**src/rtl/pwm_pkg.sv**
```systemverilog
// Shared constants and the saturating duty-step helper for the PWM generators.
package pwm_pkg;

    localparam int CNT_W_DEF     = 8;
    localparam int PERIOD_DEF    = 100;
    localparam int DUTY_INIT_DEF = 50;

    // One up or down step, clamped to [0, lim]; opposing requests cancel.
    function automatic int sat_add_sub(input int v, input logic up, input logic dn,
                                       input int step, input int lim);
        if (up && !dn) begin
            return (v + step > lim) ? lim : v + step;
        end
        if (dn && !up) begin
            return (v < step) ? 0 : v - step;
        end
        return v;
    endfunction

endpackage

```
**src/rtl/pwm_presc_tick.sv**
```systemverilog
// Free-running 7-bit divider producing a one-cycle clock-enable every 2^conf clocks.
module pwm_presc_tick (
    input  logic       clk,
    input  logic       rst,
    input  logic [2:0] conf,
    output logic       tick
);

    logic [6:0] div;
    logic [6:0] mask;

    // conf is compared live, so a new width takes hold at its next all-ones point.
    assign mask = 7'((8'd1 << conf) - 8'd1);
    assign tick = ((div & mask) == mask);

    always_ff @(posedge clk) begin
        if (rst) begin
            div <= '0;
        end else begin
            div <= div + 7'd1;
        end
    end

endmodule

```
**src/rtl/pwm_multi_gen.sv**
```systemverilog
// N_CH-channel PWM generator sharing one prescaler tick and period counter.
// Optional PWM_PHASE_STAGGER_EN: channel k compares against (cnt + k*PERIOD/N_CH) mod PERIOD.
module pwm_multi_gen
    import pwm_pkg::*;
#(
    parameter int N_CH      = 4,
    parameter int CNT_W     = CNT_W_DEF,
    parameter int PERIOD    = PERIOD_DEF,
    parameter int STEP      = 1,
    parameter int DUTY_INIT = DUTY_INIT_DEF
) (
    input  logic                  clk,
    input  logic                  rst,
    input  logic                  ena,
    input  logic [2:0]            conf,
    input  logic [N_CH-1:0]       xu,
    input  logic [N_CH-1:0]       xd,
    output logic [N_CH*CNT_W-1:0] duty,
    output logic [N_CH-1:0]       pwm
);

    localparam logic [CNT_W-1:0] LAST  = CNT_W'(PERIOD - 1);
    localparam logic [CNT_W-1:0] DINIT = CNT_W'(DUTY_INIT);

    logic             tick;
    logic             wrap;
    logic [CNT_W-1:0] cnt;

    pwm_presc_tick u_presc (
        .clk  (clk),
        .rst  (rst),
        .conf (conf),
        .tick (tick)
    );

    assign wrap = tick && ena && (cnt == LAST);

    always_ff @(posedge clk) begin
        if (rst) begin
            cnt <= '0;
        end else if (!ena) begin
            cnt <= '0;
        end else if (tick) begin
            cnt <= wrap ? '0 : cnt + CNT_W'(1);
        end
    end

    for (genvar k = 0; k < N_CH; k++) begin : g_ch
        logic             xu_q;
        logic             xd_q;
        logic             up_e;
        logic             dn_e;
        logic [CNT_W-1:0] shadow;
        logic [CNT_W-1:0] active;
        logic [CNT_W-1:0] cmp;
        logic             pwm_r;

        assign up_e = ena && xu[k] && !xu_q;
        assign dn_e = ena && xd[k] && !xd_q;

`ifdef PWM_PHASE_STAGGER_EN
        localparam int OFF = k * (PERIOD / N_CH);
        logic [CNT_W:0] sum;
        assign sum = {1'b0, cnt} + (CNT_W+1)'(OFF);
        assign cmp = (sum >= (CNT_W+1)'(PERIOD)) ? CNT_W'(sum - (CNT_W+1)'(PERIOD))
                                                 : sum[CNT_W-1:0];
`else
        assign cmp = cnt;
`endif

        // While disabled, active tracks shadow so re-enable starts with current duty.
        always_ff @(posedge clk) begin
            if (rst) begin
                xu_q   <= 1'b0;
                xd_q   <= 1'b0;
                shadow <= DINIT;
                active <= DINIT;
                pwm_r  <= 1'b0;
            end else begin
                xu_q   <= xu[k];
                xd_q   <= xd[k];
                shadow <= CNT_W'(sat_add_sub(int'(shadow), up_e, dn_e, STEP, PERIOD));
                if (!ena || wrap) begin
                    active <= shadow;
                end
                pwm_r  <= ena && (cmp < active);
            end
        end

        assign pwm[k]                   = pwm_r;
        assign duty[k*CNT_W +: CNT_W]   = active;
    end

endmodule
```
**config.mk**
```make
export PLATFORM = ihp-sg13g2
export DESIGN_NAME = pwm_multi_gen
export DESIGN_NICKNAME = d
export VERILOG_FILES = /design/src/rtl/pwm_pkg.sv /design/src/rtl/pwm_presc_tick.sv /design/src/rtl/pwm_multi_gen.sv
export SDC_FILE = /design/constraint.sdc
export NUM_CORES = 1
export LEC_CHECK = 0
export ABC_AREA = 1
export BUFFER_PORTS_ARGS = -buffer_cell sg13g2_buf_2
export CAP_MARGIN = 0
export CELL_PAD_IN_SITES_DETAIL_PLACEMENT = 1
export CELL_PAD_IN_SITES_GLOBAL_PLACEMENT = 2
export CORE_MARGIN = 17
export CORE_UTILIZATION = 42
export DETAILED_ROUTE_END_ITERATION = 10
export PLACE_DENSITY = 0.87
export SLEW_MARGIN = 20
export SYNTH_ARGS = -nofsm -noshare
export SYNTH_HDL_FRONTEND = slang
export SYNTH_SLANG_ARGS = --single-unit
export TNS_END_PERCENT = 5
```
**constraint.sdc**
```tcl
create_clock -name clk -period 1.9 [get_ports clk]
set_input_delay 0.57 -clock clk [delete_from_list [all_inputs] [get_ports clk]]
set_output_delay 0.57 -clock clk [all_outputs]
set_load 0.03 [all_outputs]
```
Word level (Yosys, flattened, before mapping) --
Index checks and enable logic that the tools add are counted.
Storage, ports and cells: memory bits (read-only) 0, memories kept 0, register bits 91, RAM bits 0, word-level logic and storage cells 148, bits of input ports 14, output and inout bits 36, bits in latches 0
Cells by class: $mul 0, shift-type cells 1, $add $sub $neg 11, bitwise gates (word level) 2, reduce and logical (&&, ||, !) cells 53, equal/unequal tests 2, divide/modulo/power cells 0, mux-type cells 45, order comparisons 12
Operators with widths (count):
- $mux W8 | 25
- $add A8 B1 Y9 const B | 4
- $gt A9 B7 Y1 const B | 4
- $lt A8 B1 Y1 const B | 4
- $lt A8 B8 Y1 | 4
- $sub A8 B1 Y8 const B | 4
- $logic_and A1 B1 Y1 | 30
- $mux W1 | 20
- $logic_not A1 Y1 | 17
- $add A8 B1 Y8 const B | 1
- $eq A8 B7 Y1 const B | 1
- $reduce_bool A2 Y1 | 4
- $add A7 B1 Y7 const B | 1
- $and A7 B7 Y7 | 1
- $eq A7 B7 Y1 | 1
- $shl A1 B3 Y7 const A | 1
- $sub A7 B1 Y7 const B | 1
- $reduce_or A2 Y1 | 1
- $logic_or A1 B1 Y1 | 1
- $not A1 Y1 | 1

Depth between registers and ports, before layout --
Gate-level depths: netlist (run 1).
depth after elaboration 10, mapped depth 14, mapped depth without buffers 13

Hierarchy --
Synthesis (run 1) repeated with hierarchy kept, for this count alone.
Second synthesis, totals: cell total of the unflattened synthesis 706, area total of the unflattened synthesis 9878.2 um^2
By module, submodules not included:
- pwm_multi_gen | seq. area each 4115.1 um^2, times used 1, cells each 661, area each 9228.7 um^2
- pwm_presc_tick | seq. area each 342.9 um^2, times used 1, cells each 45, area each 649.6 um^2

Least setup slack after synthesis (run 1) --
OpenSTA, ideal clock, no wires.
kind input-to-reg, start point input port conf[0], end point register g_ch[0].active[1], stages on the path 11, required time 1773 ps, arrival 1371 ps, setup time 127 ps, setup slack 402 ps, path buffers 2, cells stage by stage inv_1 o21ai_1 nand2_1 a21o_1 nand2_2 inv_2 nand2b_1 nand2_2 buf_8 buf_8 o21ai_1
On the way: longest elaborated chain between the ends 7
Ends and longest elaborated chain:
- start, declared | RTL line pwm_multi_gen.sv:15 | input logic [2:0] conf,
- $shl A1 B3 Y7 (*) | RTL line pwm_presc_tick.sv:13 | assign mask = 7'((8'd1 << conf) - 8'd1);
- $sub A7 B1 Y7 (*) | RTL line pwm_presc_tick.sv:13
- $and A7 B7 Y7 | RTL line pwm_presc_tick.sv:14 | assign tick = ((div & mask) == mask);
- $eq A7 B7 Y1 (*) | RTL line pwm_presc_tick.sv:14
- $logic_and A1 B1 Y1 (*) (2 in a row) | RTL line pwm_multi_gen.sv:36 | assign wrap = tick && ena && (cnt == LAST);
- $logic_or A1 B1 Y1 (*) | RTL line pwm_multi_gen.sv:83 | if (!ena || wrap) begin
- end signal, assigned | RTL line pwm_multi_gen.sv:84 | active <= shadow;
- end, declared | RTL line pwm_multi_gen.sv:54 | logic [CNT_W-1:0] active;
Mark *: on every way between the ends. The rest lies on a longest branch, timed or not. A chain may end at the register's enable or synchronous reset.

Worst setup path after layout (run 1) --
start point register g_ch[1].shadow[2], end point register g_ch[1].shadow[1]
On the way: longest elaborated chain between the ends 7, elaborated cells between the ends (all ways) 9, those cells by class add/sub: 1; order compare: 2; mux: 6
Ends and longest elaborated chain:
- start, declared | RTL line pwm_multi_gen.sv:53 | logic [CNT_W-1:0] shadow;
- start signal, assigned | RTL line pwm_multi_gen.sv:82 | shadow <= CNT_W'(sat_add_sub(int'(shadow), up_e, dn_e, STEP, PERIOD));
- $add A8 B1 Y9
- $gt A9 B7 Y1 | RTL line pwm_pkg.sv:12 | return (v + step > lim) ? lim : v + step;
- $mux W8 | RTL line pwm_pkg.sv:12
- $mux W8 | RTL line pwm_pkg.sv:11 | if (up && !dn) begin
- $mux W8 | RTL line pwm_pkg.sv:14 | if (dn && !up) begin
- $mux W8 | RTL line pwm_pkg.sv:17 | return v;
- $mux W8 (*) | RTL line pwm_pkg.sv:14
Mark *: on every way between the ends. The rest lies on a longest branch, timed or not. The select of a mux whose other input is x is not followed.

==> results.md, run 1 <==
- Crit path DAT: between 1.5 and 2 ns
- Run status: complete, but fails checks
- Mapped Cells: between 700 and 800
- Die height: 189 um
- CTS resizes: 0
- Area taken by multi-input logic gates: about 4600 um^2
- Core region area: 23,400 um^2
- Failing checks: max-fanout violations
- Post-synthesis mux area share: 0%
- Die width: 189 um
- Least-Margin Pin Slew: between 0.3 and 0.4 ns
- # H-tree levels: 4
- Largest net degree at the start of global routing: 17
- Placed Cells incl. Taps: a little under 900
- Finished Layout Cells: 888
- Finished Core Util: 50.8%
- Well Taps: 0
- N_diodes: 0
- Max-fanout violation count: 1
- Clk_skew: about 0.0065 ns
- Type of origin of the critical path: register
- Post-synthesis simple-gate area fraction: 24.9%
- Initial DRC count: 251
- Die area: between 30,000 and 40,000 um^2
- Post-DP HPWL: 17.3 mm
- # fillers: 1,710
- Largest family of logic cells by synthesized area: simple AND/OR/NAND/NOR gates
- Area grow syn2layout: 17.5%
- Via density: 5.66
- Worst-path maximum fanout: 6
- I/O pins: 50
- Post-CTS Hold Buffers: 0
- Yosys Warn Count: 1
- Final nets: 899
- Clk buf depth: 2
- Detail Route Antenna Nets: 0
- RSZ-0062 raised after global routing: false
- Post-Syn Area: just over 10,000 um^2
- Routed WL: roughly 22 mm
- Setup TNS: 0 ns
- I/O Buffers: 49
- Clock latency on the worst-skew pair: 0.30 ns
- Number of setup buffers added after CTS: 0
- DRC viols: 0
- Synthesized flop and latch total: 91
- # setup viols final: 0
- Clock root cell: buf_8
- Pre-antenna DRT Iters: 4
- PwrDens: between 400 and 500 nW/um^2
- CTS Sinks: 91
- Starting density of the core: 43.2%
- Sequential share of the synthesized area: 44.0%
- Area fraction in compound gates after synthesis: between 10% and 20%
- Period utilization: 83.6%
- Tot GR Track Use: 8.39%
- Top achievable clock speed: between 0.6 and 0.7 GHz
- Final Max Slew Viols: 0
- RD Place Congestion: ~0.49
- Crit path required time: between 2 and 2.5 ns
- Total global routing overflow: 0
- TritonCTS buffer count: 17
- Vias: 5,027
- # rows: 40
- Post-layout min period: 1.59 ns
- WL per Instance: 24.7 um
- Worst slew margin: 85.6%
- Synth unique cells: 30
- Hold violation count in the final report: 0
- Clk slew on worst S/H paths: 0.03 ns
- VDD IR max: 16.8 mV
- Vias in the first global route: 5,339
- Hold Crit Class: register to register
- First-pass GRT wire length: 35.0 mm
- Initial antenna violation count: 0
- Critical Path Sink Type: register
- Leakage: 689 nW
- Post-Syn Area per Cell: about 14 um^2
- Reg area: 4460 um^2
- XOR/XNOR Fraction of Synth Area: 4.30%
- Max cap viols: 0
- Share of cells above drive strength 1: ~16%
- CTS tree: built
- Tot Pwr: 5.10 mW
- Setup CP Type: register to register
==> state kept, by name, summed over array words and instances, names as in the netlist <==
register	count
cnt	8
g_ch.active	32
g_ch.pwm_r	4
g_ch.shadow	32
g_ch.xd_q	4
g_ch.xu_q	4
u_presc.div	7
==> critical path, cell delays in order, from the launching register on <==
cell      delay [ns]
dfrbpq_1        0.33
inv_8           0.05
nor3_2          0.15
nand3_1         0.17
nand2b_2        0.17
xor2_1          0.23
nand3_1         0.21
nand2_1         0.06
nand2_1         0.07
nand2_2         0.03
==> layer usage <==
| metal | vias to the layer above | global-route usage [%] | wire (um) |
|---|---|---|---|
| Metal3 | 76 | 13.5 | 9700 |
| Metal5 | - | 0 | 7 |
| Metal4 | 2 | 0.0743 | 352 |
| Metal1 | 2680 | - | - |
| Metal2 | 2269 | 20.8 | 11900 |
==> area by class of cell <==
type	instances	share of cell area [%]
Inverter	101	5.06
Tie cell	91	5.55
Sequential cell	91	37.4
Clock inverter	5	0.229
Timing Repair Buffer	95	6.83
Multi-Input combinational cell	488	38.6
Clock buffer	17	6.29
==> Yosys cell counts <==
cell | n | area [um^2]
xor2_1 | 3 | 43.5
and2_1 | 1 | 9.07
inv_2 | 13 | 94.3
nand4_1 | 11 | 120
nor2b_2 | 3 | 38.1
nor3_1 | 26 | 236
a22oi_1 | 30 | 325
a21oi_1 | 71 | 644
nor3_2 | 8 | 131
inv_4 | 3 | 32.7
nor2_2 | 10 | 109
nand2_1 | 78 | 566
nor2b_1 | 7 | 63.5
buf_8 | 11 | 259
xnor2_1 | 27 | 392
tiehi | 1 | 7.26
inv_8 | 1 | 18.1
nand2b_2 | 4 | 58.1
o21ai_1 | 60 | 544
buf_16 | 1 | 45.4
nor2_1 | 68 | 494
a221oi_1 | 4 | 58.1
a21o_1 | 5 | 63.5
nand3_1 | 37 | 336
inv_1 | 84 | 457
dfrbpq_1 | 91 | 4460
nand2_2 | 27 | 294
buf_4 | 4 | 58.1
buf_1 | 15 | 109
nand2b_1 | 8 | 72.6
==> cells in the final DEF, fill, tap and decap left out, types with 5 or more instances in the layout <==
master and instances:
a21o_1 5, nor2_1 68, o21ai_1 60, nand4_1 11, nand3_1 37, a22oi_1 30
inv_2 13, buf_1 35, buf_2 59, nand2_2 27, nor2b_1 7, nand2_1 78
xnor2_1 27, nor3_1 26, a21oi_1 71, tiehi 91, buf_16 16, nor3_2 8
dfrbpq_1 91, inv_1 89, nand2b_1 8, nor2_2 10
==> through the flow <==
stage	area, um^2	setup WS [ns]	hold WS [ns]
global placement	11100	0.155	0.298
detailed placement	11100	0.0500	0.308
finish	11900	0.312	0.313
global route	11900	0.158	0.339
floorplan	10800	0.402	0.272
CTS	11900	0.309	0.317
==> final timing paths <==
| kind | start | end | slack [ns] | cells past startpoint |
|---|---|---|---|---|
| max | g_ch[1].shadow[2] | g_ch[1].shadow[1] | 0.31 | 9 |
| max reg2reg | g_ch[1].shadow[2] | g_ch[1].shadow[1] | 0.31 | 9 |
| min reg2reg | u_presc.div[4] | u_presc.div[4] | 0.31 | 2 |
| min | u_presc.div[4] | u_presc.div[4] | 0.31 | 2 |
==> power by group <==
part	total, mW	switching [mW]	internal, mW
logic	0.474	0.308	0.165
registers	2.75	0.0812	2.67
clock network	1.88	0.611	1.27
==> logic make-up after synthesis <==
family                    Yosys count
and+or+nand+nor                   288
AOI/OAI and AO/OA                 170
buffers and inverters             132
DFF                                91
xor gates and xnor gates           30
other                               1
Note: power is estimated with default switching activity, not from simulation.
==> run 2: changes to the inputs <==
--- a/config.mk
+++ b/config.mk
@@ -11,9 +11,9 @@
 export CELL_PAD_IN_SITES_DETAIL_PLACEMENT = 1
 export CELL_PAD_IN_SITES_GLOBAL_PLACEMENT = 2
 export CORE_MARGIN = 17
-export CORE_UTILIZATION = 42
+export CORE_UTILIZATION = 35
 export DETAILED_ROUTE_END_ITERATION = 10
-export PLACE_DENSITY = 0.87
+export PLACE_DENSITY = 0.77
 export SLEW_MARGIN = 20
 export SYNTH_ARGS = -nofsm -noshare
 export SYNTH_HDL_FRONTEND = slang
==> constraint.sdc (replaced) <==
create_clock -name clk -period 1.4 [get_ports clk]
set_input_delay 0.42 -clock clk [delete_from_list [all_inputs] [get_ports clk]]
set_output_delay 0.42 -clock clk [all_outputs]
set_load 0.03 [all_outputs]
==> results.md, run 2 (same netlist as run 1, synthesis figures left out) <==
- Run status: complete, but fails checks
- Failing checks: max-fanout violations
- Well Taps: 0
- Initial antenna violation count: 0
- Vias: 5,186
- Setup CP Type: register to register
- Tot GR Track Use: approximately 7.6%
- Final nets: 965
- Leakage: 941 nW
- Period utilization: a little over nine tenths
- Vias in the first global route: 5,620
- Hold violation count in the final report: 0
- I/O Buffers: 49
- Largest net degree at the start of global routing: 17
- GRT busiest layer: Metal2
- I/O pins: 50
- Final Max Slew Viols: 0
- Area grow syn2layout: 23.6%
- Clk pwr share: 36.6%
- Via density: 5.44
- Max-fanout violation count: 1
- Crit path DAT: 1.48 ns
- Total global routing overflow: 0
- Routed WL: 23.2 mm
- Clk_skew: ~0.0033 ns
- # rows: 44
- CTS tree: built
- RSZ-0062 raised after global routing: true
- DRC viols: 0
- Type of origin of the critical path: register
- Least-Margin Pin Slew: 0.314 ns
- Leading cell type in the layout, fill and taps excluded: tiehi
- Crit path required time: 1.57 ns
- Core region area: 28,200 um^2
- RD Place Congestion: 0.507
- VDD IR max: about 7.6 mV
- Post-DP HPWL: 18.4 mm
- Die height: between 200 and 250 um
- Finished Layout Cells: 954
- Most frequent cells in the layout: 91 x tiehi, 89 x inv_1, 87 x buf_1
- # setup viols final: 0
- N_diodes: 0
- Clock root cell: buf_8
- GRT Metal3 Usage: 12.1%
- Psw: about 1.4 mW
- Top achievable clock speed: approximately 0.76 GHz
- Tot Pwr: 6.99 mW
- Largest regs: g_ch.active x32, g_ch.shadow x32, cnt x8
- Grt Metal2 use: 19.0%
- Post-layout min period: 1.31 ns
- Worst-path maximum fanout: 8
- Hold Crit Class: input port to register
- Detail Route Antenna Nets: 0
- Flop pwr share: 53.3%
- First-pass GRT wire length: 36.6 mm
- Metal4 Use GR: 0%
- Worst slew margin: 87.5%
- TritonCTS buffer count: 17
- Placed Cells incl. Taps: between 900 and 1,000
- Clock latency on the worst-skew pair: around 0.30 ns
- Share of cells above drive strength 1: 18.9%
- Initial DRC count: 203
- Die area: approximately 42,000 um^2
- P_int: 5.61 mW
- Clk buf depth: 2
- Clk slew on worst S/H paths: 0.03 ns
- Pre-antenna DRT Iters: 4
- # H-tree levels: 4
- WL per Instance: 24.3 um
- Die width: 204 um
- Starting density of the core: 36.0%
- Max cap viols: 0
- PwrDens: 558 nW/um^2
- CTS Sinks: 91
- Gate power share: 10.1%
- Post-CTS Hold Buffers: 0
- Critical Path Sink Type: register
- Sw Ratio: 19.8%
run 2: cell types whose count changed in the layout (fill, tap and decap cells not counted), moves of 2 or more:
cell,change
a21oi_1,-2
a21oi_2,+2
buf_1,+52
buf_2,+4
buf_4,+9
dfrbpq_1,-13
dfrbpq_2,+13
nor2_1,-2
nor2_2,+2
run 2: through the flow:
stage | utilization [%] | instance area, um^2 | TNS, ns | worst slack, ns | hold slack [ns]
global route | 44.5 | 12500 | -0.149 | -0.0348 | 0.262
CTS | 44.0 | 12400 | 0 | 0.0404 | 0.269
detailed placement | 41.3 | 11600 | -6.11 | -0.183 | 0.306
global placement | 41.3 | 11600 | -2.59 | -0.102 | 0.302
floorplan | - | 10800 | 0 | 0.0520 | 0.272
finish | 44.5 | 12500 | 0 | 0.0893 | 0.286
run 2: worst paths after layout:
kind / start / end / slack (ns) / cells after the start
setup / recovery: cnt[1] / g_ch[0].active[0] / 0.09 / 9
hold / removal: xu[0] / g_ch[0].xu_q / 0.29 / 3
setup reg to reg: cnt[1] / g_ch[0].active[0] / 0.09 / 9
hold reg to reg: u_presc.div[2] / u_presc.div[2] / 0.31 / 2
run 2: layout make-up:
cell class | instances | area, um^2
inverters | 101 | 606
multi-input cells | 488 | 4630
clock inverters | 5 | 27.2
repair buffers | 161 | 1380
clock buffers | 17 | 749
fillers | 2085 | 15600
tie cells | 91 | 660
flip-flops and latches | 91 | 4480
run 2: power by group through the flow:
stage	logic (mW)	clock network (mW)	registers, mW
after floorplan	0.462	0	3.76
after global placement	0.669	0	3.75
after detailed placement	0.687	0	3.75
after CTS	0.693	2.62	3.72
after global routing	0.791	2.72	3.74
final	0.705	2.56	3.73
run 2: metal layers:
layer   wire, um  vias up
Metal3     10100       48
Metal4       270        0
Metal2     12900     2320
Metal1         -     2818
Metal5         0        -
run 2: critical path, cell delays in order, from the launching register on:
cell,delay (ns)
dfrbpq_1,0.18
nand2_1,0.10
nor3_1,0.12
nand4_1,0.18
nand2b_2,0.17
nand2_2,0.07
buf_8,0.10
buf_4,0.10
o21ai_1,0.07
a21oi_2,0.08
run 2: repair_timing:
| action | in CTS | in global routing |
|---|---|---|
| setup endpoints to repair | 0 | 41 |
| resized for setup | 0 | 24 |
| setup buffers | 0 | 8 |
==> run 3: changes to the inputs <==
--- a/config.mk
+++ b/config.mk
@@ -13,7 +13,7 @@
 export CORE_MARGIN = 17
 export CORE_UTILIZATION = 35
 export DETAILED_ROUTE_END_ITERATION = 10
-export PLACE_DENSITY = 0.77
+export PLACE_DENSITY_LB_ADDON = 0.15
 export SLEW_MARGIN = 20
 export SYNTH_ARGS = -nofsm -noshare
 export SYNTH_HDL_FRONTEND = slang
==> results.md, run 3 (same netlist as run 1, synthesis figures left out) <==
- Hold path depth: 1
- Die height: 204 um
- Top achievable clock speed: 0.743 GHz
- DP Area: about 12,000 um^2
- Gate power share: 10.3%
- Run status: complete, but fails checks
- Hold slack: 0.273 ns
- Hold Crit Class: register to register
- Worst slew margin: 91.8%
- VDD IR max: 13.7 mV
- Finished Layout Cells: 972
- R2R Path End: g_ch[0].shadow[3]
- Initial DRC count: 258
- Starting density of the core: 36.0%
- WL per Instance: 24.1 um
- Psw: 1.39 mW
- Final worst slack: 0.0537 ns
- Worst hold endpoint: u_presc.div[0]
- Slowest CP cell: dfrbpq_2
- I/O Buffers: 49
- Worst-path maximum fanout: 4
- Critical Path Sink Type: register
- Worst-path cell chain: nand2_2 -> nor3_2 -> nand3_1 -> nand2b_2 -> xor2_1 -> buf_2 -> buf_1 -> nand4_1 -> a21oi_1
- RSZ-0062 raised after global routing: true
- Max-fanout violation count: 1
- N_diodes: 0
- Failing checks: max-fanout violations
- RD Place Congestion: 0.473
- Detail Route Antenna Nets: 0
- Die width: 204 um
- Initial antenna violation count: 0
- Total global routing overflow: 0
- Setup TNS: 0 ns
- Via density: around 5.5
- Leakage: 934 nW
- Die area: about 42,000 um^2
- PwrDens: 551 nW/um^2
- Clock latency on the worst-skew pair: 0.30 ns
- CTS Sinks: roughly 90
- Core region area: 28,200 um^2
- Vias in the first global route: between 5,000 and 6,000
- R2R setup slack: approximately 0.054 ns
- CP delay by family, top: simple AND/OR/NAND/NOR gates
- Clk slew on worst S/H paths: about 0.030 ns
- Pre-antenna DRT Iters: 4
- Vias: 5,306
- I/O pins: 50
- Routed WL: 23.5 mm
- R2R depth: 9
- Least-Margin Pin Slew: between 0.2 and 0.25 ns
- First-pass GRT wire length: 36.4 mm
- Setup CP Type: register to register
- Clock root cell: buf_8
- Type of origin of the critical path: register
- Leading cell type in the layout, fill and taps excluded: buf_1
- Crit path DAT: 1.52 ns
- Final Instance Area: 12,700 um^2
- Worst Path Buf+Inv: 2
- Clk pwr share: between 30 and 40%
- Area grow syn2layout: 25.3%
- Most frequent cells in the layout: 101 x buf_1, 91 x tiehi, 89 x inv_1
- Place WS: -0.173 ns
- Critical path origin: g_ch[0].shadow[0]
- CP peak stage delay: 0.21 ns
- CTS tree: built
- Largest net degree at the start of global routing: 17
- Post-CTS Hold Buffers: 0
- P_int: 5.62 mW
- Hold path start: u_presc.div[0]
- Post-DP HPWL: 18.8 mm
- Clk buf depth: 2
- Flop pwr share: 53.2%
- Placed Cells incl. Taps: 931
- Hold violation count in the final report: 0
- # H-tree levels: 4
- Well Taps: 0
- Largest regs: g_ch.active x32, g_ch.shadow x32, cnt x8
- TritonCTS buffer count: 17
- Post-layout min period: 1.35 ns
- # rows: 44
- Tot GR Track Use: 7.58%
- Clk_skew: 0.00985 ns
- Max cap viols: 0
- # setup viols final: 0
- Reg-to-reg startpoint: g_ch[0].shadow[0]
- Final nets: 983
- Period utilization: 96.2%
- Share of cells above drive strength 1: 19.2%
- Crit path required time: 1.58 ns
- Sw Ratio: 19.8%
- Final Max Slew Viols: 0
- DRC viols: 0
## run 3: power by group through the flow
stage | Clock, mW | Sequential, mW | Combinational (mW)
2_1_floorplan | 0 | 3.76 | 0.462
3_3_place_gp | 0 | 3.75 | 0.679
3_5_place_dp | 0 | 3.75 | 0.697
4_1_cts | 2.62 | 3.72 | 0.702
5_1_grt | 2.73 | 3.74 | 0.802
6_report | 2.56 | 3.73 | 0.720
## run 3: layout make-up
type	count	area [um^2]
clock inverters	5	27.2
flip-flops and latches	91	4480
clock buffers	17	749
inverters	101	602
multi-input cells	488	4640
tie cells	91	660
fillers	2079	15500
repair buffers	179	1550
## run 3: worst max path at each step
stage / endpoint / slack, ns / cells after the start
after floorplan: g_ch[0].active[1] / 0.05 / 11
after global placement: g_ch[1].active[3] / -0.06 / 13
after detailed placement: g_ch[1].active[2] / -0.17 / 10
after CTS: g_ch[2].shadow[1] / 0.03 / 12
after global routing: g_ch[0].shadow[3] / -0.03 / 9
final: g_ch[0].shadow[3] / 0.05 / 9
## run 3: routing by layer
layer   share of wire [%]  up-vias  wire, um  GRT usage [%]
Metal1                  -     2860         -              -
Metal2                 54     2384     12600           18.5
Metal3                 44       62     10400           12.4
Metal4                1.8        0       416          0.107
Metal5                  0        -         0              0
## run 3: per-stage QoR
| stage | total power, mW | util (%) |
|---|---|---|
| after floorplan | 4.22 | - |
| after global placement | 4.43 | 41.5 |
| after detailed placement | 4.45 | 41.5 |
| after CTS | 7.05 | 44.3 |
| after global routing | 7.27 | 45.1 |
| final | 7.00 | 45.1 |
## run 3: repair_timing
item	in CTS	in global routing
setup buffers	0	19
endpoints found under the setup margin	5	38
pin swaps	0	9
gates resized for setup	1	27
